===== src/rtl/spi_reg_bank.sv =====
// spi_reg_bank: SPI-visible 16-bit control register bank.
// Takes the decoder's command/data stream, performs writes, counts rejected
// writes, and serves register readback as a low-byte/high-byte sequence.
module spi_reg_bank #(
    parameter int unsigned NUM_REGS = 16,
    parameter logic [15:0] ID_VALUE = 16'hA5C3
) (
    input  logic                     clk,
    input  logic                     rst,
    input  logic                     spi_ss,
    input  logic [7:0]               address,
    input  logic                     address_valid,
    input  logic [15:0]              data,
    input  logic                     data_valid,
    input  logic                     tx_ack,
    output logic [7:0]               tx_data,
    output logic                     wr_strobe,
    output logic [6:0]               wr_index,
    output logic [7:0]               err_count,
    output logic [16*NUM_REGS-1:0]   regs_flat
);

    typedef enum logic [1:0] {
        IDLE,
        RD_LO,
        RD_HI,
        RD_END
    } state_t;

    state_t      state_q, state_d;
    logic [15:0] shadow_q, shadow_d;

    logic        cmd_valid_q, cmd_valid_d;
    logic        cmd_rd_q, cmd_rd_d;
    logic [6:0]  cmd_idx_q, cmd_idx_d;

    logic [15:0] regs_q [NUM_REGS-1:2];
    logic [15:0] regs_d [NUM_REGS-1:2];

    logic        wr_strobe_q, wr_strobe_d;
    logic [6:0]  wr_index_q, wr_index_d;
    logic [7:0]  err_count_q, err_count_d;

    logic [15:0] rd_value;
    logic        wr_hit;

    // Readback value for the index carried by the incoming command byte.
    always_comb begin
        rd_value = 16'hDEAD;
        if (address[6:0] == 7'd0) begin
            rd_value = ID_VALUE;
        end else if (address[6:0] == 7'd1) begin
            rd_value = {8'h00, err_count_q};
        end else begin
            for (int unsigned i = 2; i < NUM_REGS; i++) begin
                if (address[6:0] == 7'(i)) begin
                    rd_value = regs_q[i];
                end
            end
        end
    end

    // Command latch: data_valid closes the old command before a coincident
    // address_valid opens the new one.
    always_comb begin
        cmd_valid_d = cmd_valid_q;
        cmd_rd_d    = cmd_rd_q;
        cmd_idx_d   = cmd_idx_q;
        if (data_valid) begin
            cmd_valid_d = 1'b0;
        end
        if (address_valid) begin
            cmd_valid_d = 1'b1;
            cmd_rd_d    = address[7];
            cmd_idx_d   = address[6:0];
        end
    end

    // Write execution against the latched command; rejected writes bump the
    // saturating error counter, a status write with bit 0 set clears it.
    always_comb begin
        regs_d      = regs_q;
        wr_strobe_d = 1'b0;
        wr_index_d  = wr_index_q;
        err_count_d = err_count_q;
        wr_hit      = 1'b0;
        if (data_valid && cmd_valid_q && !cmd_rd_q) begin
            for (int unsigned i = 2; i < NUM_REGS; i++) begin
                if (cmd_idx_q == 7'(i)) begin
                    regs_d[i] = data;
                    wr_hit    = 1'b1;
                end
            end
            if (wr_hit) begin
                wr_strobe_d = 1'b1;
                wr_index_d  = cmd_idx_q;
            end else if (cmd_idx_q == 7'd1 && data[0]) begin
                err_count_d = '0;
                wr_strobe_d = 1'b1;
                wr_index_d  = cmd_idx_q;
            end else if (err_count_q != 8'hFF) begin
                err_count_d = err_count_q + 8'd1;
            end
        end
    end

    // Readback FSM next state and byte presented to the SPI transmitter.
    always_comb begin
        state_d  = state_q;
        shadow_d = shadow_q;
        tx_data  = 8'h00;
        case (state_q)
            IDLE: begin
                if (address_valid && address[7]) begin
                    shadow_d = rd_value;
                    state_d  = RD_LO;
                end
            end
            RD_LO: begin
                tx_data = shadow_q[7:0];
                if (tx_ack) state_d = RD_HI;
            end
            RD_HI: begin
                tx_data = shadow_q[15:8];
                if (tx_ack) state_d = RD_END;
            end
            default: begin
                tx_data = 8'h00;
            end
        endcase
        if (spi_ss) begin
            state_d = IDLE;
        end
    end

    // State registers with asynchronous reset.
    always_ff @(posedge clk or posedge rst) begin
        if (rst) begin
            state_q     <= IDLE;
            shadow_q    <= '0;
            cmd_valid_q <= 1'b0;
            cmd_rd_q    <= 1'b0;
            cmd_idx_q   <= '0;
            wr_strobe_q <= 1'b0;
            wr_index_q  <= '0;
            err_count_q <= '0;
            for (int unsigned i = 2; i < NUM_REGS; i++) begin
                regs_q[i] <= '0;
            end
        end else begin
            state_q     <= state_d;
            shadow_q    <= shadow_d;
            cmd_valid_q <= cmd_valid_d;
            cmd_rd_q    <= cmd_rd_d;
            cmd_idx_q   <= cmd_idx_d;
            wr_strobe_q <= wr_strobe_d;
            wr_index_q  <= wr_index_d;
            err_count_q <= err_count_d;
            regs_q      <= regs_d;
        end
    end

    // Export register contents, with the constant and status entries filled in.
    always_comb begin
        regs_flat        = '0;
        regs_flat[15:0]  = ID_VALUE;
        regs_flat[31:16] = {8'h00, err_count_q};
        for (int unsigned i = 2; i < NUM_REGS; i++) begin
            regs_flat[16*i +: 16] = regs_q[i];
        end
    end

    assign wr_strobe = wr_strobe_q;
    assign wr_index  = wr_index_q;
    assign err_count = err_count_q;

endmodule

===== config.mk =====
export PLATFORM = ihp-sg13g2
export DESIGN_NAME = spi_reg_bank
export DESIGN_NICKNAME = d
export VERILOG_FILES = /design/src/rtl/spi_reg_bank.sv
export SDC_FILE = /design/constraint.sdc
export NUM_CORES = 1
export LEC_CHECK = 0
export ABC_AREA = 1
export BUFFER_PORTS_ARGS = -buffer_cell sg13g2_buf_4
export CORE_ASPECT_RATIO = 1.2
export CORE_UTILIZATION = 60
export CTS_BUF_LIST = sg13g2_buf_4
export CTS_CLUSTER_DIAMETER = 120
export CTS_CLUSTER_SIZE = 6
export DETAILED_ROUTE_END_ITERATION = 6
export HOLD_SLACK_MARGIN = 0.05
export PLACE_DENSITY = 0.89
export SLEW_MARGIN = 20
export SYNTH_ARGS = -nofsm -noshare
export SYNTH_HDL_FRONTEND = slang
export SYNTH_SLANG_ARGS = --single-unit

===== constraint.sdc =====
create_clock -name clk -period 18.4 [get_ports clk]
set_input_delay 5.52 -clock clk [delete_from_list [all_inputs] [get_ports clk]]
set_output_delay 5.52 -clock clk [all_outputs]
set_load 0.01 [all_outputs]

===== ihp-sg13g2_excerpts/config.mk =====
# Excerpt of ihp-sg13g2/config.mk
# The design's config.mk overrides what is set with ?=.
export DONT_USE_CELLS += \
sg13g2_lgcp_1 \
sg13g2_sighold \
sg13g2_slgcp_1 \
sg13g2_dfrbp_2
export MIN_ROUTING_LAYER    ?= Metal2
export MAX_ROUTING_LAYER    ?= Metal5

===== ihp-sg13g2_excerpts/tech.lef =====
# Excerpt of ihp-sg13g2/lef/sg13g2_tech.lef
LAYER Metal1
  TYPE ROUTING ;
  DIRECTION HORIZONTAL ;
  PITCH 0.42 ;
  WIDTH 0.16 ;
END Metal1
LAYER Metal2
  TYPE ROUTING ;
  DIRECTION VERTICAL ;
  PITCH 0.48 ;
  WIDTH 0.20 ;
END Metal2
LAYER Metal3
  TYPE ROUTING ;
  DIRECTION HORIZONTAL ;
  PITCH 0.42 ;
  WIDTH 0.20 ;
END Metal3
LAYER Metal4
  TYPE ROUTING ;
  DIRECTION VERTICAL ;
  PITCH 0.48 ;
  WIDTH 0.20 ;
END Metal4
LAYER Metal5
  TYPE ROUTING ;
  DIRECTION HORIZONTAL ;
  PITCH 0.42 ;
  WIDTH 0.20 ;
END Metal5
# Excerpt of ihp-sg13g2/lef/sg13g2_stdcell.lef
SITE CoreSite
  CLASS CORE ;
  SIZE 0.48 BY 3.78 ;
END CoreSite

===== ihp-sg13g2_excerpts/setRC.tcl =====
# Excerpt of ihp-sg13g2/setRC.tcl
# Resistance in kohm and capacitance in pF, per um of wire. Final timing uses extracted values instead.
set_layer_rc -layer Metal2 -resistance 2.53519E-03 -capacitance 1.69121E-04
set_layer_rc -layer Metal3 -resistance 1.54329E-03 -capacitance 1.82832E-04
set_layer_rc -layer Metal4 -resistance 6.31424E-04 -capacitance 1.66454E-04
set_layer_rc -layer Metal5 -resistance 6.84051E-04 -capacitance 8.57431E-05
set_wire_rc -signal -resistance 2.07259E-03 -capacitance 1.73072E-04
set_wire_rc -clock -resistance 2.48603E-03 -capacitance 1.44812E-04

===== ihp-sg13g2_excerpts/cells.lib =====
/* An excerpt, not the whole library; the values are those that the flow read. It holds, for a
   selection of cell families, the type with the most total area after synthesis of run 1. It also
   covers part of the worst setup path after synthesis of run 1. Some of that path's arcs have their
   delay table, in full. The other tables are samples, cut to their first index points. Other cells,
   attributes and tables are omitted. */
/* ihp-sg13g2/lib/sg13g2_stdcell_typ_1p20V_25C.lib */
library (sg13g2_stdcell_typ_1p20V_25C) {
  delay_model : table_lookup;
  capacitive_load_unit (1,pf);
  leakage_power_unit : "1pW";
  time_unit : "1ns";
  voltage_unit : "1V";
  nom_temperature : 25;
  nom_voltage : 1.2;
  operating_conditions (sg13g2_stdcell_typ_1p20V_25C) {
    process : 1;
    temperature : 25;
    voltage : 1.2;
  }
  power_lut_template (POWER_7x7ds1) {
    variable_1 : input_transition_time;
    variable_2 : total_output_net_capacitance;
  }
  lu_table_template (TIMING_DELAY_7x7ds1) {
    variable_1 : input_net_transition;
    variable_2 : total_output_net_capacitance;
  }
  power_lut_template (passive_POWER_7x1ds1) {
    variable_1 : input_transition_time;
  }
  cell (sg13g2_buf_1) {
    area : 7.2576;
    cell_leakage_power : 110.317;
    pin (X) {
      direction : "output";
      function : "A";
    }
    pin (A) {
      direction : "input";
      capacitance : 0.00226339;
      rise_capacitance : 0.00229273;
      fall_capacitance : 0.00223405;
    }
  }
  cell (sg13g2_dfrbpq_1) {
    area : 48.9888;
    cell_leakage_power : 510.516;
    pin (Q) {
      direction : "output";
      function : "IQ";
    }
    pin (CLK) {
      direction : "input";
      capacitance : 0.00276968;
      rise_capacitance : 0.00296935;
      fall_capacitance : 0.00253673;
      internal_power () {
        rise_power (passive_POWER_7x1ds1) {
          index_1 ("0.0186, 0.0966, 0.174");
          values ( \
            "0.0110468, 0.0106605, 0.0106869" \
          );
        }
      }
    }
    pin (D) {
      direction : "input";
      capacitance : 0.00141962;
      rise_capacitance : 0.00140953;
      fall_capacitance : 0.00142972;
    }
    pin (RESET_B) {
      direction : "input";
      capacitance : 0.00508666;
      rise_capacitance : 0.00509659;
      fall_capacitance : 0.00507838;
    }
    ff (IQ,IQN) {
      clear : "RESET_B'";
      clocked_on : "CLK";
      next_state : "D";
    }
  }
  cell (sg13g2_nand2_1) {
    area : 7.2576;
    cell_leakage_power : 81.2456;
    pin (Y) {
      direction : "output";
      function : "!(A*B)";
      internal_power () {
        related_pin : "B";
        rise_power (POWER_7x7ds1) {
          index_1 ("0.0186, 0.0966, 0.174");
          index_2 ("0.001, 0.0234, 0.039");
          values ( \
            "0.00191815, 0.00206323, 0.00203896", \
            "0.00176814, 0.00192937, 0.00193448", \
            "0.00188254, 0.00186873, 0.00190522" \
          );
        }
      }
    }
    pin (A) {
      direction : "input";
      capacitance : 0.00288593;
      rise_capacitance : 0.00292764;
      fall_capacitance : 0.00284422;
    }
    pin (B) {
      direction : "input";
      capacitance : 0.00297812;
      rise_capacitance : 0.00309603;
      fall_capacitance : 0.0028602;
    }
  }
  cell (sg13g2_nand3_1) {
    area : 9.072;
    pin (Y) {
      direction : "output";
      function : "!(A*B*C)";
      timing () {
        related_pin : "A";
        timing_sense : negative_unate;
        timing_type : combinational;
        cell_fall (TIMING_DELAY_7x7ds1) {
          index_1 ("0.0186, 0.0966, 0.174, 0.3294, 0.6408, 1.263, 2.5074");
          index_2 ("0.001, 0.0234, 0.039, 0.0648, 0.108, 0.18, 0.3");
          values ( \
            "0.0439296, 0.180243, 0.273306, 0.426913, 0.684112, 1.11264, 1.82685", \
            "0.0694206, 0.217081, 0.310674, 0.464647, 0.722055, 1.15111, 1.86538", \
            "0.0856332, 0.252329, 0.347774, 0.502035, 0.759518, 1.18809, 1.90242", \
            "0.108146, 0.311207, 0.416124, 0.575859, 0.834069, 1.2623, 1.97746", \
            "0.140848, 0.401689, 0.527262, 0.708536, 0.98259, 1.41476, 2.12781", \
            "0.187646, 0.531913, 0.692326, 0.915855, 1.23504, 1.70455, 2.43509", \
            "0.254861, 0.712685, 0.926169, 1.21319, 1.61689, 2.17871, 2.99382" \
          );
        }
      }
    }
    pin (A) {
      direction : "input";
      capacitance : 0.00287977;
      rise_capacitance : 0.00291574;
      fall_capacitance : 0.0028438;
    }
    pin (B) {
      direction : "input";
      capacitance : 0.00300949;
      rise_capacitance : 0.00311491;
      fall_capacitance : 0.00290407;
    }
    pin (C) {
      direction : "input";
      capacitance : 0.00297917;
      rise_capacitance : 0.00310025;
      fall_capacitance : 0.00285809;
    }
  }
  cell (sg13g2_nor2_1) {
    area : 7.2576;
    cell_leakage_power : 82.9235;
    pin (Y) {
      direction : "output";
      function : "!(A+B)";
    }
    pin (A) {
      direction : "input";
      capacitance : 0.00304068;
      rise_capacitance : 0.00301218;
      fall_capacitance : 0.00306918;
    }
    pin (B) {
      direction : "input";
      capacitance : 0.00291906;
      rise_capacitance : 0.00299277;
      fall_capacitance : 0.00284534;
    }
  }
  cell (sg13g2_nor2b_1) {
    area : 9.072;
    pin (Y) {
      direction : "output";
      function : "!(A+!B_N)";
      timing () {
        related_pin : "B_N";
        timing_sense : positive_unate;
        timing_type : combinational;
        cell_fall (TIMING_DELAY_7x7ds1) {
          index_1 ("0.0186, 0.0966, 0.174, 0.3294, 0.6408, 1.263, 2.5074");
          index_2 ("0.001, 0.0234, 0.039, 0.0648, 0.108, 0.18, 0.3");
          values ( \
            "0.0589287, 0.112919, 0.147915, 0.205441, 0.3015, 0.46138, 0.72774", \
            "0.0923238, 0.147495, 0.182569, 0.240117, 0.336242, 0.49602, 0.762228", \
            "0.113054, 0.169206, 0.204346, 0.261917, 0.358008, 0.517771, 0.78403", \
            "0.141796, 0.200574, 0.23575, 0.293502, 0.38953, 0.549345, 0.81555", \
            "0.180153, 0.243676, 0.279303, 0.336598, 0.432651, 0.592597, 0.858562", \
            "0.227179, 0.300972, 0.337455, 0.394904, 0.490573, 0.650177, 0.915576", \
            "0.280666, 0.371576, 0.412031, 0.471462, 0.567971, 0.728887, 0.994759" \
          );
        }
      }
    }
    pin (A) {
      direction : "input";
      capacitance : 0.00292348;
      rise_capacitance : 0.00299738;
      fall_capacitance : 0.00284958;
    }
    pin (B_N) {
      direction : "input";
      capacitance : 0.00226593;
      rise_capacitance : 0.00229613;
      fall_capacitance : 0.00223574;
    }
  }
  cell (sg13g2_o21ai_1) {
    area : 9.072;
    cell_leakage_power : 126.64;
    pin (Y) {
      direction : "output";
      function : "!((A1+A2)*B1)";
    }
    pin (A1) {
      direction : "input";
      capacitance : 0.00337155;
      rise_capacitance : 0.00346418;
      fall_capacitance : 0.00327892;
    }
    pin (A2) {
      direction : "input";
      capacitance : 0.0033406;
      rise_capacitance : 0.00352754;
      fall_capacitance : 0.00315366;
    }
    pin (B1) {
      direction : "input";
      capacitance : 0.00320963;
      rise_capacitance : 0.00329962;
      fall_capacitance : 0.00311964;
    }
  }
}

# Cells and area after synthesis of run 1, for the excerpt's cell types
[synth_cells_by_type]
columns = ["cell_type", "count", "area_um2"]
rows = [
  ["dfrbpq_1", 267, 13080.0],
  ["nand2_1", 359, 2605.5],
  ["o21ai_1", 265, 2404.1],
  ["nor2_1", 88, 638.7],
  ["buf_1", 75, 544.3],
  ["nand3_1", 37, 335.7],
  ["nor2b_1", 10, 90.7],
  ["types not in the excerpt (26)", 357, 3344.7],
  ["total", 1458, 23043.6],
]

# Cell delays on the worst setup path before layout of run 1
# Ideal clock, no wire load.
[synth_path_start]
kind = "input -> register"
port_arrival_ns = 5.5200
[synth_path_arcs]
columns = ["cell_type", "arc", "edge_in_out", "input_slew_ns", "load_cap_pF", "arc_delay_ns"]
rows = [
  ["nor3_2", "A to Y", "fall to rise", 0.0000, 0.0087, 0.0982],
  ["buf_8", "A to X", "rise to rise", 0.0894, 0.0320, 0.1025],
  ["nand3_1", "A to Y", "rise to fall", 0.0324, 0.0164, 0.1434],
  ["nor2_2", "B to Y", "fall to rise", 0.1571, 0.0349, 0.1921],
  ["buf_8", "A to X", "rise to rise", 0.1747, 0.0461, 0.1368],
  ["nand2_2", "A to Y", "rise to fall", 0.0427, 0.0022, 0.0371],
  ["nor2b_1", "B_N to Y", "fall to fall", 0.0270, 0.0028, 0.0670],
  ["nand4_1", "A to Y", "fall to rise", 0.0236, 0.0035, 0.0362],
  ["o21ai_1", "A2 to Y", "rise to fall", 0.0442, 0.0031, 0.0562],
  ["o21ai_1", "B1 to Y", "fall to rise", 0.0527, 0.0014, 0.0382],
]
[synth_capture]
arrival_ns = 6.4277
t_required_ns = 18.2720
path_slack_ns = 11.8443

==> results of run 1 <==
==> area by class of cell <==
cell class                      count  area, µm²  share of cell area
Sequential cell                   267      13080              0.4645
Multi-Input combinational cell    966       8234              0.2924
Inverter                          101      569.7             0.02023
Timing Repair Buffer              440       5262              0.1869
Tie cell                           24      174.2            0.006186
Clock inverter                      1      10.89           0.0003866
Clock buffer                       57      827.4             0.02938
==> per-stage QoR <==
stage               setup WS (ns)  utilization  power (W)
global placement            11.01       0.7228   0.001020
global route                11.12       0.7450   0.001297
CTS                         11.33       0.7450   0.001260
finish                      11.25       0.7450   0.001267
floorplan                   8.163            -  0.0009449
detailed placement          10.93       0.7228   0.001026
==> critical path, cell delays in order <==
cell and delay [ns]:
buf_4 0.07, nor3_2 0.16, buf_1 0.20, nand2_1 0.11, nor2_1 0.24, buf_1 0.19, buf_1 0.17, buf_1 0.16
a21oi_1 0.08, nand2_1 0.05, nand2_1 0.06, nand2_1 0.05, nand2_1 0.06, nand2_1 0.08, nand3_1 0.11, a21oi_1 0.09
==> Yosys cell counts (all sizes together) <==
cell / instances
or3: 2
mux2: 3
and3: 1
a22oi: 28
nor3: 28
nand4: 7
tielo: 1
a21o: 1
nor2b: 10
nor2: 101
nor4: 4
and4: 1
buf: 122
nand2: 385
a221oi: 2
tiehi: 1
nand2b: 36
dfrbpq: 267
and2: 2
nand3: 37
inv: 101
o21ai: 265
a21oi: 53
==> registers in the layout, summed over array words and instances (netlist names), 2 cells and up <==
| name | cells |
|---|---|
| wr_index | 7 |
| err_count | 8 |
| shadow_q | 16 |
| state_q | 2 |
| regs_flat | 224 |
| cmd_idx_q | 7 |
==> metal layers <==
layer   share of wire  global-route usage
Metal2           0.46              0.3852
Metal3           0.44              0.2381
Metal4           0.10             0.02373
Metal5        0.00081                   0
==> where the power goes <==
part	switching, W	internal (W)
Combinational	0.0000760	0.0000662
Sequential	0.0000322	0.000844
Clock	0.000134	0.000114
Total	0.000242	0.00102
==> logic make-up after synthesis <==
group | share of synthesized area
buffers and inverters | 0.07449
AND/OR/NAND/NOR | 0.2146
other | 0.0006299
flip-flops | 0.5676
AO/OA/AOI/OAI | 0.1402
multiplexers | 0.002441
==> cells in the final DEF, fill, tap and decap left out, types with 10 or more instances in the layout <==
| cell | Yosys | final |
|---|---|---|
| nand2_2 | 26 | 26 |
| nor3_1 | 20 | 20 |
| nand3_1 | 37 | 37 |
| a22oi_1 | 28 | 28 |
| tielo | 1 | 16 |
| nor2b_1 | 10 | 10 |
| nand2b_1 | 36 | 36 |
| nand2_1 | 359 | 359 |
| a21oi_1 | 53 | 53 |
| buf_4 | 3 | 342 |
| buf_1 | 75 | 155 |
| dfrbpq_1 | 267 | 267 |
| o21ai_1 | 265 | 265 |
| nor2_2 | 13 | 13 |
| nor2_1 | 88 | 88 |
| inv_1 | 94 | 94 |
==> worst max-delay path by stage <==
stage | end | cells after the start | slack (ns)
2_1_floorplan | cmd_idx_q[0]$_DFFE_PP0P_ | 1 | 8.16
3_3_place_gp | shadow_q[0]$_DFFE_PP0P_ | 16 | 11.01
3_5_place_dp | shadow_q[0]$_DFFE_PP0P_ | 16 | 10.93
4_1_cts | shadow_q[0]$_DFFE_PP0P_ | 16 | 11.33
5_1_grt | shadow_q[0]$_DFFE_PP0P_ | 16 | 11.12
6_report | shadow_q[0]$_DFFE_PP0P_ | 16 | 11.25
==> out/metrics.yaml, run 1 <==
status: "complete, no violations"
cts_buffers: 54
n_fill_cell: 1594
gr-usage-all-layers: 0.1576
max_cap_viol_count: 0
yosysUniqueCellTypes: 33
critPathCaptureType: "flop"
root_buffer: "buf_4"
yosysTopAreaCellShare: 0.5676
pin_count: 310
grt_pass1_vias: 11630
synthTopCellsByArea: "dfrbpq_1 (57%), nand2_1 (11%), o21ai_1 (10%), nor2_1 (2.8%), buf_1 (2.4%)"
postCtsSetupRepairBufs: 0
cts_tree: "built"
cts_sinks: 267
crit-reg2reg-capture: "regs_flat[76]$_DFFE_PP0P_"
port-buffer-count: 285
htree_levels: 3
num_vias: 12320
critPathRequiredTime_ns: 18.67
avgViaCountPerCell: 6.637
die_h_um: 249.7
skew_ns: 0.01745
metal4_length_um: 6747
finalInstanceArea_um2: 28160
drive_gt1_frac: 0.2155
ys_warn_count: 1
setup_tns_ns: 0
synth_area_per_cell_um2: 15.81
rows: 56
slew_violations: 0
place_area_um2: 27320
wl_um: 65060
startpoint: "address[6]"
power.density_nw_per_um2: 45.01
whs_path_depth: 1
dp_hpwl_um: 53080
rsz0062_at_grt: "no"
initial_utilization: 0.6097
firstDrtPassIters: 7
dp_cells: 1798
worstMarginPinSlew_ns: 0.3837
antenna_found_initial: 0
ys_seq_area_frac: 0.5676
p_leak_nw: 817.1
die_x_um: 213.9
r2r_cells: 8
drv_fanout: 0
min_period_ns: 7.147
syn-instance-count: 1458
gp_congestion: 0.5798
yosys.area.top_type: "dfrbpq_1"
cts_resized: 0
dieArea_um2: 53410
drc: 0
fmax_mhz: 139.9
ys_ff_latch: 267
grt_overflow: 0
r2r_slack_ns: 16.52
finalHoldViolCount: 0
grt_pass1_wl_um: 93680
core_um2: 37800
grt_max_degree: 9
cts-hold-fix-buffers: 0
synth_area_um2: 23040
worstPathArrival_ns: 7.41
crit_path_max_fanout: 8
taps: 0
path_class: "input pin to flop"
r2r_start: "cmd_rd_q$_DFFE_PP0P_"
holdWs_ns: 0.2966
hold_path_class: "flop to flop"
diodes: 0
wl_metal3_um: 28340
min-delay-start: "wr_index[4]$_DFFE_PP0P_"
fin_nets: 1884
clock_latency_ns: 0.40
cts_max_path_buffers: 3
drt-metal2-wl_um: 29920
fin_crit_sh: 0.3884
finalSetupViolations: 0
max-slew-margin-rel: 0.8470
area_growth_pct: 22.19
drtAntennaViolNets: 0
whs_endpoint: "wr_index[4]$_DFFE_PP0P_"
irDropWorstVdd_v: 0.0006825
wl_per_cell_um: 35.05
drt_iter0_drc: 1103
clkTransAtPathRegs_ns: 0.05
cp-start-kind: "input pin"
stdcell_count: 1856
Note: power is estimated with default switching activity, not from simulation.
==> run 2: changes to the inputs <==
ABC_AREA = 0   (was 1)
CORE_UTILIZATION = 51   (was 60)
PLACE_DENSITY = 0.8   (was 0.89)
clock period = 6.48 ns   (was 18.4 ns; I/O delays follow)
==> run 2 against run 1 <==
Power rose to 2.9 times the previous value. Sequential power rose to 2.8 times the previous value. Critical path depth fell by 8. Routed wire length rose by 4.8%. Sequential share of layout area fell by 1.1 points. Clock power rose to 2.8 times the previous value. Critical endpoint is now regs_flat[84]$_DFFE_PP0P_.
==> out/metrics.yaml, run 2 <==
status: "complete, no violations"
worstPathArrival_ns: 3.80  # -3.61 ns
worstMarginPinSlew_ns: 0.6194  # +0.2357 ns
wl_um: 68170  # +4.8%
hold_path_class: "flop to flop"
grt_pass1_vias: 11150  # -4.1%
dieArea_um2: 63910  # +20%
cts_resized: 0  # unchanged
rsz0062_at_grt: "no"
yosysUniqueCellTypes: 38  # +15%
die_h_um: 273.4  # +9.5%
ys_ff_latch: 267  # unchanged
antenna_found_initial: 0  # unchanged
diodes: 0  # unchanged
cp_slowest_cell: "buf_1"
skew_ns: 0.01993  # +0.002484 ns
port-buffer-count: 285  # unchanged
taps: 0  # unchanged
critPathRequiredTime_ns: 6.75  # -11.92 ns
largest_reg_flops: 224  # unchanged
final_common_cell: "buf_4"
grt_max_degree: 9  # unchanged
setup_tns_ns: 0  # unchanged
cts_buffers: 54  # unchanged
synthTopCellsByCount: "dfrbpq_1 (267), mux2_1 (234), o21ai_1 (88), buf_1 (87), a22oi_1 (56)"
htree_levels: 3  # unchanged
cts-hold-fix-buffers: 0  # unchanged
ys_seq_area_frac: 0.5413  # -0.02627
critPathTopFamily: "simple AND/OR/NAND/NOR gates"
path_class: "input pin to flop"
ys_warn_count: 1  # unchanged
pin_count: 310  # unchanged
synthTopCellsByArea: "dfrbpq_1 (54%), mux2_1 (18%), o21ai_1 (3.3%), buf_1 (2.6%), a22oi_1 (2.5%)"
place_area_um2: 28000  # +2.5%
p_leak_nw: 1318  # +61%
crit_path_max_fanout: 8  # unchanged
drive_gt1_frac: 0.2314  # +0.01584
yosys.area.top_type: "dfrbpq_1"
area_growth_pct: 19.34
power.density_nw_per_um2: 126.4  # +180%
cts_max_path_buffers: 3  # unchanged
gp_congestion: 0.5586  # -3.7%
fmax_mhz: 282.7
avgViaCountPerCell: 7.189  # +8.3%
cp_common_cell: "buf_1"
postCtsSetupRepairBufs: 0  # unchanged
grt_pass1_wl_um: 95920  # +2.4%
cp_cell_sequence: "buf_4 -> nand3b_1 -> nor2_1 -> nand2_1 -> nor2b_1 -> buf_1 -> buf_1 -> mux2_1"
num_vias: 11370  # -7.7%
finalHoldViolCount: 0  # unchanged
layout_common_cells: "buf_4 (342), dfrbpq_1 (267), mux2_1 (234), buf_1 (144), o21ai_1 (88)"
critical-path-max-stage-delay_ns: 0.36  # +0.12 ns
clock_latency_ns: 0.39  # about the same
critPathCaptureType: "flop"
utilization: 0.6207  # -0.1242
holdWs_ns: 0.2797  # -0.01691 ns
fin_nets: 1610  # -15%
max_cap_viol_count: 0  # unchanged
firstDrtPassIters: 5  # -2
gr-usage-all-layers: 0.1370  # -0.02059
irDropWorstVdd_v: 0.002526  # +270%
cp-start-kind: "input pin"
fin_crit_sh: 0.5458
clkTransAtPathRegs_ns: 0.05  # about the same
drt_iter0_drc: 1090  # -1.2%
wl_per_cell_um: 43.09  # +23%
dp_hpwl_um: 55450  # +4.5%
synth_area_per_cell_um2: 19.68  # +24%
min_period_ns: 3.537
cts_tree: "built"
yosysTopAreaCellShare: 0.5413  # -0.02627
drv_fanout: 0  # unchanged
finalInstanceArea_um2: 28840  # +2.4%
drtAntennaViolNets: 0  # unchanged
cts_sinks: 267  # unchanged
grt_overflow: 0  # unchanged
die_x_um: 233.7  # +9.3%
ys.flop_type: "dfrbpq_1"
root_buffer: "buf_4"
initial_utilization: 0.5201  # -0.08957
rows: 62  # +11%
slew_violations: 0  # unchanged
yosysMostFrequentCell: "dfrbpq_1"
max-slew-margin-rel: 0.7530  # -0.09400
syn-instance-count: 1228  # -16%
finalSetupViolations: 0  # unchanged
core_um2: 46460  # +23%
synth_area_um2: 24160  # +4.9%
crit_buf_inv: 3  # -2
drc: 0  # unchanged
run 2: changes by cell type in the layout (fill, tap and decap cells not counted), moves of 17 or more:
cell      change
nor3_1       +23
a221oi_1     +18
mux2_1      +232
nand2_2      -24
a21oi_1      -19
a22oi_1      +28
o21ai_1     -177
nand2_1     -305
nor2_1       -41
nand3_1      -17
inv_1        -43
run 2: layer usage:
metal | GRT usage | wire [µm] | vias up
Metal1 | - | - | 5175
Metal2 | 0.3297 | 31430 | 5460
Metal3 | 0.2166 | 30550 | 697
Metal4 | 0.01461 | 5893 | 41
Metal5 | 0.0004893 | 291 | -
run 2: where the power goes:
group / switching [W] / internal [W]
sequential: 0.0000957 / 0.00239
clock: 0.000384 / 0.000324
combinational: 0.000222 / 0.000226
total: 0.000701 / 0.00294
run 2: final cells by class:
class / instances / area, µm²
Sequential cell: 267 / 13080
Fill cell: 2222 / 17620
Clock buffer: 57 / 827.4
Inverter: 53 / 292.1
Multi-Input combinational cell: 751 / 9272
Clock inverter: 1 / 10.89
Timing Repair Buffer: 429 / 5182
Tie cell: 24 / 174.2
run 2: worst paths after layout:
kind / end / depth (start not counted) / slack [ns] / start
max: regs_flat[84]$_DFFE_PP0P_ / 8 / 2.94 / data_valid
min: wr_index[4]$_DFFE_PP0P_ / 1 / 0.28 / wr_index[4]$_DFFE_PP0P_
max reg2reg: regs_flat[84]$_DFFE_PP0P_ / 7 / 4.35 / cmd_rd_q$_DFFE_PP0P_
min reg2reg: wr_index[4]$_DFFE_PP0P_ / 1 / 0.28 / wr_index[4]$_DFFE_PP0P_
max in group asynchronous: regs_flat[232]$_DFFE_PP0P_ / 8 / 3.25 / rst
min in group asynchronous: regs_flat[185]$_DFFE_PP0P_ / 2 / 1.83 / rst
run 2: cell families (layout without fill, tap and decap cells):
family / after synthesis / in the layout / share of synthesized area
buf+inv: 208 / 540 / 0.07442
simple gates: 310 / 310 / 0.1192
other cells: 2 / 24 / 0.0006007
flops: 267 / 267 / 0.5413
compound gates: 206 / 206 / 0.08717
mux: 235 / 235 / 0.1773
run 2: metrics by stage:
step / std cells / power [W] / setup WS, ns
4_1_cts: 1582 / 0.003631 / 3.026
3_5_place_dp: 1524 / 0.002961 / 2.643
6_report: 1582 / 0.003644 / 2.943
2_1_floorplan: 1250 / 0.002711 / 2.048
3_3_place_gp: 1524 / 0.002952 / 2.751
5_1_grt: 1582 / 0.003736 / 2.923
==> run 3: changes to the inputs <==
clock period = 3.1 ns   (was 6.48 ns; I/O delays follow)
==> run 3 against run 2 <==
Combinational power increased by 110%. Routed wire length down 0.72%. Via count down 1.7%. Critical path type is now flop to output pin. Largest cell class unchanged. Largest power group unchanged. Highest routed layer unchanged.
==> out/metrics.yaml, run 3 (synthesis gave the netlist of run 2 again) <==
fin_crit_sh: 0.7396
critPathRequiredTime_ns: 2.17  # -4.58 ns
critical-path-max-stage-delay_ns: 0.35  # about the same
wl_per_cell_um: 42.46  # -1.5%
firstDrtPassIters: 4  # -1
stdcell_count: 1594  # +0.76%
dp_hpwl_um: 55680  # +0.42%
r2r_slack_ns: 1.26  # -3.09 ns
area_growth_pct: 19.81
dpl_worst_slack_ns: 0.5658  # -2.077 ns
skew_ns: 0.01519  # -0.004744 ns
drtAntennaViolNets: 0  # unchanged
setup_tns_ns: 0  # unchanged
largest_reg_flops: 224  # unchanged
finalSetupViolations: 0  # unchanged
gr-usage-all-layers: 0.1367  # -0.0003175
finalHoldViolCount: 0  # unchanged
root_buffer: "buf_4"
fin_nets: 1622  # +0.75%
finalInstanceArea_um2: 28950  # +0.39%
path_class: "flop to output pin"
crit_buf_inv: 2  # -1
critPathCaptureType: "output pin"
htree_levels: 3  # unchanged
diodes: 0  # unchanged
port-buffer-count: 285  # unchanged
initial_utilization: 0.5201  # unchanged
cts-hold-fix-buffers: 0  # unchanged
drive_gt1_frac: 0.2353  # +0.003904
dp_cells: 1536  # +0.79%
grt_overflow: 0  # unchanged
max_cap_viol_count: 0  # unchanged
irDropWorstVdd_v: 0.01159  # +360%
worstMarginPinSlew_ns: 0.5671  # -0.05233 ns
rows: 62  # unchanged
cp-start-kind: "flop"
status: "complete, no violations"
taps: 0  # unchanged
grt_pass1_vias: 11060  # -0.85%
min_period_ns: 2.293
n_fill_cell: 2245  # +1.0%
cts_resized: 0  # unchanged
clkTransAtPathRegs_ns: 0.04  # about the same
holdWs_ns: 0.2858  # +0.006064 ns
cp_cell_sequence: "nor2b_1 -> a22oi_1 -> inv_1 -> buf_4"
power.density_nw_per_um2: 262.6  # +110%
multiInputGateArea_um2: 9272  # unchanged
max-slew-margin-rel: 0.7738  # +0.02087
grt_pass1_wl_um: 96030  # +0.12%
grt_max_degree: 9  # unchanged
cts_tree: "built"
layout_common_cells: "buf_4 (343), dfrbpq_1 (267), mux2_1 (234), buf_1 (147), o21ai_1 (88)"
dieArea_um2: 63910  # unchanged
worstPathArrival_ns: 1.36  # -2.44 ns
place_area_um2: 28110  # +0.40%
fmax_mhz: 436.2
die_x_um: 233.7  # unchanged
cts_buffers: 54  # unchanged
drc: 0  # unchanged
clock_latency_ns: 0.38  # about the same
drv_fanout: 0  # unchanged
postCtsSetupRepairBufs: 0  # unchanged
final_common_cell: "buf_4"
drt_iter0_drc: 1099  # +0.83%
core_um2: 46460  # unchanged
gp_congestion: 0.5810  # +4.0%
finalWorstSetupSlack_ns: 0.8072  # -2.136 ns
regArea_um2: 13080  # unchanged
critPathTopFamily: "simple AND/OR/NAND/NOR gates"
slew_violations: 0  # unchanged
antenna_found_initial: 0  # unchanged
num_vias: 11180  # -1.7%
avgViaCountPerCell: 7.011  # -2.5%
pin_count: 310  # unchanged
p_leak_nw: 1305  # -0.94%
cts_sinks: 267  # unchanged
crit_path_max_fanout: 8  # unchanged
die_h_um: 273.4  # unchanged
rsz0062_at_grt: "no"
cts_max_path_buffers: 3  # unchanged
hold_path_class: "flop to flop"
cp_slowest_cell: "nor2b_1"
wl_um: 67680  # -0.72%
[run 3: cell count changes in the layout (fill, tap and decap cells not counted), sizes merged]
cell,previous run,this run
buf,486,498
[run 3: report_power, final]
part	switching, W	total [W]	internal, W
sequential	0.000204	0.00520	0.00500
combinational	0.000463	0.000937	0.000473
clock	0.000783	0.00146	0.000677
total	0.00145	0.00760	0.00615
[run 3: final timing paths]
kind | to | from | cells after the start
max | tx_data[0] | state_q[0]$_DFFE_PP0P_ | 4
min | wr_index[6]$_DFFE_PP0P_ | wr_index[6]$_DFFE_PP0P_ | 1
max reg2reg | regs_flat[212]$_DFFE_PP0P_ | cmd_rd_q$_DFFE_PP0P_ | 6
min reg2reg | wr_index[6]$_DFFE_PP0P_ | wr_index[6]$_DFFE_PP0P_ | 1
max in group asynchronous | err_count[0]$_DFFE_PP0P_ | rst | 5
min in group asynchronous | regs_flat[169]$_DFFE_PP0P_ | rst | 2
[run 3: routing by layer]
metal,routed length [µm],track usage
Metal2,31160,0.3292
Metal5,204,0.0005437
Metal3,30340,0.2150
Metal4,5980,0.01564
[run 3: worst reg2reg max path, stage delays in order, from the launching register on]
cell,delay (ns)
dfrbpq_1,0.18
nand3b_1,0.25
nor2_1,0.20
nand2_1,0.15
nor2_1,0.47
buf_2,0.29
mux2_1,0.19
[run 3: final cells by class]
cell class                 count  share of cell area
timing repair buffer         441              0.1828
clock buffer                  57             0.02858
sequential                   267              0.4518
clock inverter                 1           0.0003760
inverter                      53             0.01022
tie                           24            0.006017
multi-input combinational    751              0.3203
[run 3: per-stage QoR]
stage               utilization  power [W]
floorplan                     -   0.005648
global placement         0.6051   0.006173
detailed placement       0.6051   0.006195
CTS                      0.6231   0.007584
global route             0.6231   0.007807
finish                   0.6231   0.007602
